==> src/rtl/mem_arbiter.sv <==
// Round-robin arbiter that gives CORE_COUNT cores shared access to one single-port RAM.
// Grants are combinational. Read-valid flags are registered to line up with the RAM's one-cycle read latency.
module mem_arbiter #(
  parameter int CORE_COUNT = 4,
  parameter int WIDTH      = 12,
  parameter int DEPTH      = 256,
  parameter int ADDR_WIDTH = $clog2(DEPTH)
) (
  input  logic                             clk,
  input  logic                             rst,
  input  logic [CORE_COUNT-1:0]            req,
  input  logic [CORE_COUNT-1:0]            wrEn,
  input  logic [CORE_COUNT*ADDR_WIDTH-1:0] addr,
  input  logic [CORE_COUNT*WIDTH-1:0]      dataIn,
  output logic [CORE_COUNT-1:0]            gnt,
  output logic [CORE_COUNT-1:0]            rdValid,
  output logic [WIDTH-1:0]                 dataOut,
  output logic                             ram_wrEn,
  output logic [ADDR_WIDTH-1:0]            ram_addr,
  output logic [WIDTH-1:0]                 ram_dataIn,
  input  logic [WIDTH-1:0]                 ram_dataOut
);

  localparam int PTR_W = (CORE_COUNT > 1) ? $clog2(CORE_COUNT) : 1;

  logic [PTR_W-1:0]      ptr_q, ptr_d;
  logic [CORE_COUNT-1:0] rd_valid_q, rd_valid_d;
  logic [PTR_W-1:0]      gnt_idx;
  logic [PTR_W-1:0]      cand_idx;
  logic                  gnt_any;
  int                    cand;

  logic [ADDR_WIDTH-1:0] addr_arr [CORE_COUNT];
  logic [WIDTH-1:0]      data_arr [CORE_COUNT];

  generate
    for (genvar gi = 0; gi < CORE_COUNT; gi++) begin : g_unpack
      assign addr_arr[gi] = addr[gi*ADDR_WIDTH +: ADDR_WIDTH];
      assign data_arr[gi] = dataIn[gi*WIDTH +: WIDTH];
    end
  endgenerate

  // Search from ptr upward with wraparound. Reset masks every grant so nothing leaks out while rst is high.
  always_comb begin
    gnt_idx  = '0;
    gnt_any  = 1'b0;
    cand     = 0;
    cand_idx = '0;
    for (int i = 0; i < CORE_COUNT; i++) begin
      cand = int'(ptr_q) + i;
      if (cand >= CORE_COUNT) cand = cand - CORE_COUNT;
      cand_idx = PTR_W'(cand);
      if (!gnt_any && !rst && req[cand_idx]) begin
        gnt_any = 1'b1;
        gnt_idx = cand_idx;
      end
    end
  end

  always_comb begin
    gnt = '0;
    if (gnt_any) gnt[gnt_idx] = 1'b1;
  end

  assign ram_wrEn   = gnt_any & wrEn[gnt_idx];
  assign ram_addr   = addr_arr[gnt_idx];
  assign ram_dataIn = data_arr[gnt_idx];
  assign dataOut    = ram_dataOut;
  assign rdValid    = rd_valid_q;

  always_comb begin
    ptr_d      = ptr_q;
    rd_valid_d = '0;
    if (gnt_any) begin
      ptr_d = (gnt_idx == PTR_W'(CORE_COUNT - 1)) ? '0 : gnt_idx + PTR_W'(1);
      if (!wrEn[gnt_idx]) rd_valid_d = gnt;
    end
  end

  always_ff @(posedge clk or posedge rst) begin
    if (rst) begin
      ptr_q      <= '0;
      rd_valid_q <= '0;
    end else begin
      ptr_q      <= ptr_d;
      rd_valid_q <= rd_valid_d;
    end
  end

endmodule

==> config.mk <==
export PLATFORM = ihp-sg13g2
export DESIGN_NAME = mem_arbiter
export DESIGN_NICKNAME = d
export VERILOG_FILES = /design/src/rtl/mem_arbiter.sv
export SDC_FILE = /design/constraint.sdc
export NUM_CORES = 1
export LEC_CHECK = 0
export BUFFER_PORTS_ARGS = -buffer_cell sg13g2_buf_2
export CAP_MARGIN = 20
export CORE_ASPECT_RATIO = 1.25
export CORE_MARGIN = 25
export CORE_UTILIZATION = 34
export DETAILED_ROUTE_END_ITERATION = 8
export GPL_TIMING_DRIVEN = 1
export PLACE_DENSITY_LB_ADDON = 0.15
export SKIP_CTS_REPAIR_TIMING = 1
export SLEW_MARGIN = 0
export SYNTH_ARGS = -nofsm -noshare
export SYNTH_HDL_FRONTEND = slang
export SYNTH_SLANG_ARGS = --single-unit
export TNS_END_PERCENT = 10
==> constraint.sdc <==
create_clock -name clk -period 1 [get_ports clk]
set_input_delay 0.05 -clock clk [delete_from_list [all_inputs] [get_ports clk]]
set_output_delay 0.05 -clock clk [all_outputs]
set_load 0.01 [all_outputs]
==> metrics.yaml, run 1 <==
power_and_ir_drop:
  p_per_area_mw_per_mm2: 476
  p_leak_uw: 0.162
  p_total_uw: 1630
  vdd_drop_max_mv: 2.99
cells_and_area:
  area_growth_pct: 70.2
  antennaDiodeCount: 0
  fillers: 359
  finalNonFillerCells: 317
  regArea_um2: 296
  multiInputGateArea_mm2: 0.00127
  drive_gt1_share_pct: 53.9
  nets: 420
worst_hold_path:
  min_to: "rdValid[0]"
  hold_depth: 2
  hp-start: "wrEn[0]"
  hp-class: "input pin to flip-flop"
grt:
  grt_pass1_vias: 1634
  gr-total-overflow: 0
  antenna_found_initial: 0
  grt_pass1_wl_mm: 11.7
  grt_max_degree: 9
  grt_usage_pct: 6.67
drt:
  wl_metal4_um: 121
  drt-pass1-iter-count: 4
  wl_mm: 8.34
  wire_per_inst_um: 26.3
  num_vias: 1643
  drt_iter0_drc: 107
  antenna_left: 0
  viasPerCell: 5.18
  top_layer: "Metal4"
  drcViolationCount: 0
  drt-metal2-wl_mm: 4.73
  dr_wl_metal3_mm: 3.49
place:
  dp_slack_ps: -191
  globalplace.congestion: 0.590
  placed_cells: 310
  hpwl_mm: 7.46
  port_buffers: 118
sta:
  drv_slew: 0
  setup_violations: 27
  max-slew-margin-rel_pct: 90.9
  fin_worst_skew_ps: 0.685
  final.setup.worst_slack_ps: -321
  hold_violations: 0
  fmax_mhz: 757
  tns_ps: -7080
  drv_fanout: 0
  rsz0062_at_grt: "true"
  fin_crit_ps: 1320
  fin_hold_ws_ps: 9.65
  finalCritPeriodShare_pct: 132
  worst_slew_pin_slew_ps: 228
floorplan:
  nWellTaps: 0
  initial_core_util_pct: 35.5
  io_pins: 143
  coreArea_mm2: 0.00567
  fp.dieArea_mm2: 0.0162
  dieWidth_um: 119
  die_y_um: 136
  row_count: 22
logic_synthesis:
  netlist.top_cell.by_area: "a221oi_1"
  synthTopCellsByCount: "nor3_1 (24), inv_1 (23), a21oi_1 (22), a221oi_1 (21), nand2_2 (18)"
  synthesis.nets: 276
  yosysWarnings: 1
  synth-seq-cells: 6
  synth_flop_cell: "dfrbpq_1"
  synthesis.area_mm2: 0.00201
  ys_types: 28
  synth_top_area_share_pct: 15.1
  yosysMostFrequentCell: "nor3_1"
  syn_avg_cell_area_um2: 11.6
  ys_seq_area_share_pct: 14.6
  synth_top_cells_by_area: "a221oi_1 (15%), dfrbpq_1 (15%), nor3_1 (11%), a21oi_1 (9.9%), nand2_2 (9.7%)"
  synthCells: 174
clock_network:
  cts_num_sinks: 6
  clockBufferDepth: 2
  cts_tree: "built"
  clk-insertion-delay-late_ps: 160
  htree_levels: 1
  cts_made_buffers: 3
  cts_root_buf: "buf_4"
  clk_pin_slew_ps: 30
critical_path:
  ff2ff_setup_slack_ps: -90
  r2r-end: "ptr_q[1]"
  cp-start-kind: "flip-flop"
  cp.arrival_ps: 1270
  cp_max_fo: 8
  required_ps: 950
  critPathCaptureType: "primary output"
  r2r-start: "ptr_q[1]"
  path_class: "flip-flop to primary output"
  ff2ff_path_depth: 7
run_status:
  status: "finished, violations left"
  violations: "setup timing"
job:
  max_cap_viol_count: 0
## routing by layer
| metal | global-route usage, % | vias to the layer above |
|---|---|---|
| Metal1 | - | 897 |
| Metal2 | 17.5 | 707 |
| Metal3 | 10.0 | 39 |
| Metal4 | 0.120 | 0 |
| Metal5 | 0 | - |
## final cells by class
class,count,area share [%]
Timing Repair Buffer,166,49.0
Multi-Input combinational cell,118,37.2
Sequential cell,6,8.64
Inverter,23,3.66
Clock buffer,4,1.48
## stage by stage
| stage | instance area [um^2] | utilization, % |
|---|---|---|
| final | 3420 | 60.4 |
| after detailed placement | 3280 | 57.9 |
| after global routing | 3420 | 60.4 |
| after CTS | 3330 | 58.8 |
| after floorplan | 2020 | - |
| after global placement | 3280 | 57.9 |
## state kept, by name, indices dropped and copies added, names as in the netlist
signal / cells
ptr_q: 2
rdValid: 4
## kinds of logic (layout without fill, tap and decap cells)
family          Yosys count  after routing  share of synthesized area, %
buf+inv                  50            193                          23.2
flops                     6              6                          14.6
mux                       1              1                         0.902
compound gates           44             44                          25.7
simple gates             73             73                          35.6
## cells in the final DEF, fill, tap and decap left out
cell,count
dfrbpq_2,1
and2_1,2
nand4_1,4
buf_1,26
nor3_1,23
nand2b_1,2
inv_1,23
nand3_1,2
dfrbpq_1,5
buf_16,2
a21oi_1,22
and3_2,1
a21o_1,1
nor3_2,2
a221oi_1,21
nand2_1,3
nand2_2,20
buf_2,124
or4_1,1
nor2_2,3
or3_1,2
buf_8,7
nor4_1,1
nand3b_1,1
or2_1,2
buf_4,11
mux2_1,1
nor2b_1,2
nor2_1,2
## worst max-delay path, stage by stage, from the launching register on
cell and delay [ps]:
dfrbpq_2 200, nand2_2 30, a221oi_1 80, buf_1 120
nor3_2 160, buf_4 160, a21oi_1 70, a221oi_1 150
buf_2 130
## power breakdown
group / switching, uW / internal [uW]
combinational: 495 / 574
clock: 58.8 / 120
sequential: 13.7 / 369
total: 568 / 1060
## worst max-delay path by stage
stage	from	endpoint	slack (ps)
6_report	ptr_q[1]	ram_dataIn[3]	-320
5_1_grt	ptr_q[0]	ram_dataIn[3]	-420
4_1_cts	ptr_q[1]	ram_addr[4]	-370
3_5_place_dp	ptr_q[1]	ram_addr[4]	-190
3_3_place_gp	ptr_q[1]	ram_addr[4]	-170
2_1_floorplan	ptr_q[1]	ram_addr[1]	-80
No activity file was read; power rests on OpenSTA's default activity.
==> run 2, diff against run 1 <==
- CORE_ASPECT_RATIO: 1.25 -> default
==> metrics.yaml, run 2 (synthesis gave the netlist of run 1 again) <==
place:
  dp_slack_ps: -151  # was -191 ps
  hpwl_mm: 7.51  # was 7.46 mm
  placed_cells: 307  # was 310
  port_buffers: 118  # unchanged
  globalplace.congestion: 0.564  # was 0.590
floorplan:
  row_count: 19  # was 22
  dieWidth_um: 127  # was 119 um
  initial_core_util_pct: 36.7  # was 35.5%
  coreArea_mm2: 0.00548  # was 0.00567 mm^2
  fp.dieArea_mm2: 0.0161  # was 0.0162 mm^2
  io_pins: 143  # unchanged
  nWellTaps: 0  # unchanged
  die_y_um: 127  # was 136 um
sta:
  final.setup.worst_slack_ps: -315  # was -321 ps
  drv_slew: 0  # unchanged
  fin_crit_ps: 1310  # was 1320 ps
  max-slew-margin-rel_pct: 92.0  # was 90.9%
  worst_slew_pin_slew_ps: 202  # was 228 ps
  fin_worst_skew_ps: 2.45  # was 0.685 ps
  fmax_mhz: 761  # was 757 MHz
  hold_violations: 0  # unchanged
  fin_hold_ws_ps: 3.34  # was 9.65 ps
  setup_violations: 29  # was 27
  drv_fanout: 0  # unchanged
  finalCritPeriodShare_pct: 131  # was 132%
  rsz0062_at_grt: "true"  # unchanged
drt:
  antenna_left: 0  # unchanged
  drt_iter0_drc: 104  # was 107
  drt-metal2-wl_mm: 5.27  # was 4.73 mm
  dr_wl_metal3_mm: 3.27  # was 3.49 mm
  wire_per_inst_um: 27.4  # was 26.3 um
  wl_metal4_um: 120  # was 121 um
  drcViolationCount: 0  # unchanged
  num_vias: 1641  # was 1643
  wl_mm: 8.67  # was 8.34 mm
  viasPerCell: 5.19  # was 5.18
  drt-pass1-iter-count: 4  # unchanged
cells_and_area:
  nets: 419  # was 420
  final_cell_mix: "buf_2 (130), nor3_2 (24), inv_1 (22), a21oi_1 (22), a221oi_1 (21)"  # was buf_2 (124), buf_1 (26), inv_1 (23), nor3_1 (23), a21oi_1 (22)
  antennaDiodeCount: 0  # unchanged
  area_growth_pct: 80.8  # was 70.2%
  largest_reg_flops: 4  # unchanged
  final_common_cell: "buf_2"  # unchanged
  fin_util_pct: 66.4  # was 60.4%
  drive_gt1_share_pct: 63.0  # was 53.9%
  fillers: 324  # was 359
  finalNonFillerCells: 316  # was 317
grt:
  gr-total-overflow: 0  # unchanged
  grt_pass1_vias: 1757  # was 1634
  antenna_found_initial: 0  # unchanged
  grt_pass1_wl_mm: 12.0  # was 11.7 mm
  grt_usage_pct: 6.83  # was 6.67%
  grt_max_degree: 9  # unchanged
critical_path:
  path_cells: "nand2_2 > a221oi_1 > or3_1 > buf_8 > buf_8 > nand2_2 > a221oi_1 > buf_2"  # was nand2_2 > a221oi_1 > buf_1 > nor3_2 > buf_4 > a21oi_1 > a221oi_1 > buf_2
  ff2ff_setup_slack_ps: -90  # about the same
  critPathMaxStageDelay_ps: 200  # about the same
  r2r-end: "ptr_q[1]"  # unchanged
  cp-start-kind: "flip-flop"  # unchanged
  critPathLaunch: "ptr_q[1]"  # unchanged
  r2r-start: "ptr_q[1]"  # unchanged
  cp_max_fo: 8  # unchanged
  cp.arrival_ps: 1260  # was 1270 ps
  path_class: "flip-flop to primary output"  # unchanged
  crit_slowest_cell: "dfrbpq_2"  # unchanged
  crit_end: "ram_dataIn[8]"  # was ram_dataIn[3]
  ff2ff_path_depth: 7  # unchanged
  critPathCaptureType: "primary output"  # unchanged
  required_ps: 950  # about the same
clock_network:
  htree_levels: 1  # unchanged
  cts_root_buf: "buf_4"  # unchanged
  clk-insertion-delay-late_ps: 160  # about the same
  clockBufferDepth: 2  # unchanged
  cts_made_buffers: 3  # unchanged
  cts_tree: "built"  # unchanged
  clk_pin_slew_ps: 30  # about the same
  cts_num_sinks: 6  # unchanged
power_and_ir_drop:
  p_per_area_mw_per_mm2: 471  # was 476 mW/mm^2
  vdd_drop_max_mv: 3.04  # was 2.99 mV
  combPwrFrac_pct: 67.0  # was 65.6%
  p_sw_uw: 610  # was 568 uW
  p_leak_uw: 0.143  # was 0.162 uW
  clkPwrFrac_pct: 10.7  # was 11.0%
  p_sw_share_pct: 35.5  # was 34.8%
  p_total_uw: 1720  # was 1630 uW
  seq_power_share_pct: 22.3  # was 23.4%
  p_int_uw: 1110  # was 1060 uW
run_status:
  status: "finished, violations left"  # unchanged
  violations: "setup timing"  # unchanged
job:
  max_cap_viol_count: 0  # unchanged
worst_hold_path:
  hp-class: "input pin to flip-flop"  # unchanged
==> run 2: cell count changes in the layout (fill, tap and decap cells not counted) <==
cell     delta
nor2_1      +2
nand2_1     +1
inv_1       -1
inv_2       +1
buf_1       -9
buf_2       +6
buf_4       -3
nor3_2     +22
nand2_2     -1
buf_8       +5
nor2_2      -2
nor3_1     -22
==> run 2: worst min-delay path by stage <==
| stage | from | end | slack, ps | depth (start not counted) |
|---|---|---|---|---|
| global route | wrEn[3] | rdValid[3] | 6 | 2 |
| CTS | wrEn[0] | rdValid[0] | 1 | 2 |
| detailed placement | ram_dataOut[4] | dataOut[4] | 100 | 0 |
| finish | wrEn[0] | rdValid[0] | 3 | 2 |
| global placement | ram_dataOut[4] | dataOut[4] | 100 | 0 |
| floorplan | wrEn[0] | rdValid[0] | 100 | 1 |
==> run 2: layout make-up <==
class | count | area, um^2 | share of cell area, %
Sequential cell | 6 | 296 | 8.13
Multi-Input combinational cell | 118 | 1420 | 39.1
Inverter | 23 | 127 | 3.49
Timing Repair Buffer | 165 | 1740 | 47.9
Clock buffer | 4 | 50.8 | 1.40
==> run 2: power groups by stage <==
stage | clock network, uW | registers, uW | logic (uW)
finish | 184 | 382 | 1150
global route | 207 | 384 | 1250
CTS | 187 | 381 | 1030
detailed placement | 0 | 384 | 1030
global placement | 0 | 382 | 1020
floorplan | 0 | 387 | 540
==> run 2: per-stage QoR <==
stage / TNS [ps] / cell area, um^2
after CTS: -7900 / 3320
after detailed placement: -3250 / 3270
final: -7130 / 3640
after floorplan: -1400 / 2020
after global routing: -9860 / 3640
after global placement: -2690 / 3270
==> run 2: worst max-delay path, delay by kind of cell (launching register included) <==
kind                   cells  cell delay (ps)
AO/OA/AOI/OAI              2              330
buffers and inverters      3              320
AND/OR/NAND/NOR            3              250
flip-flops                 1              200
==> run 2: metal layers <==
metal,share of wire [%],GRT usage (%),vias to the layer above
Metal5,0,0,-
Metal4,1.4,0.290,0
Metal3,38,9.76,37
Metal2,61,18.3,709
Metal1,-,-,895
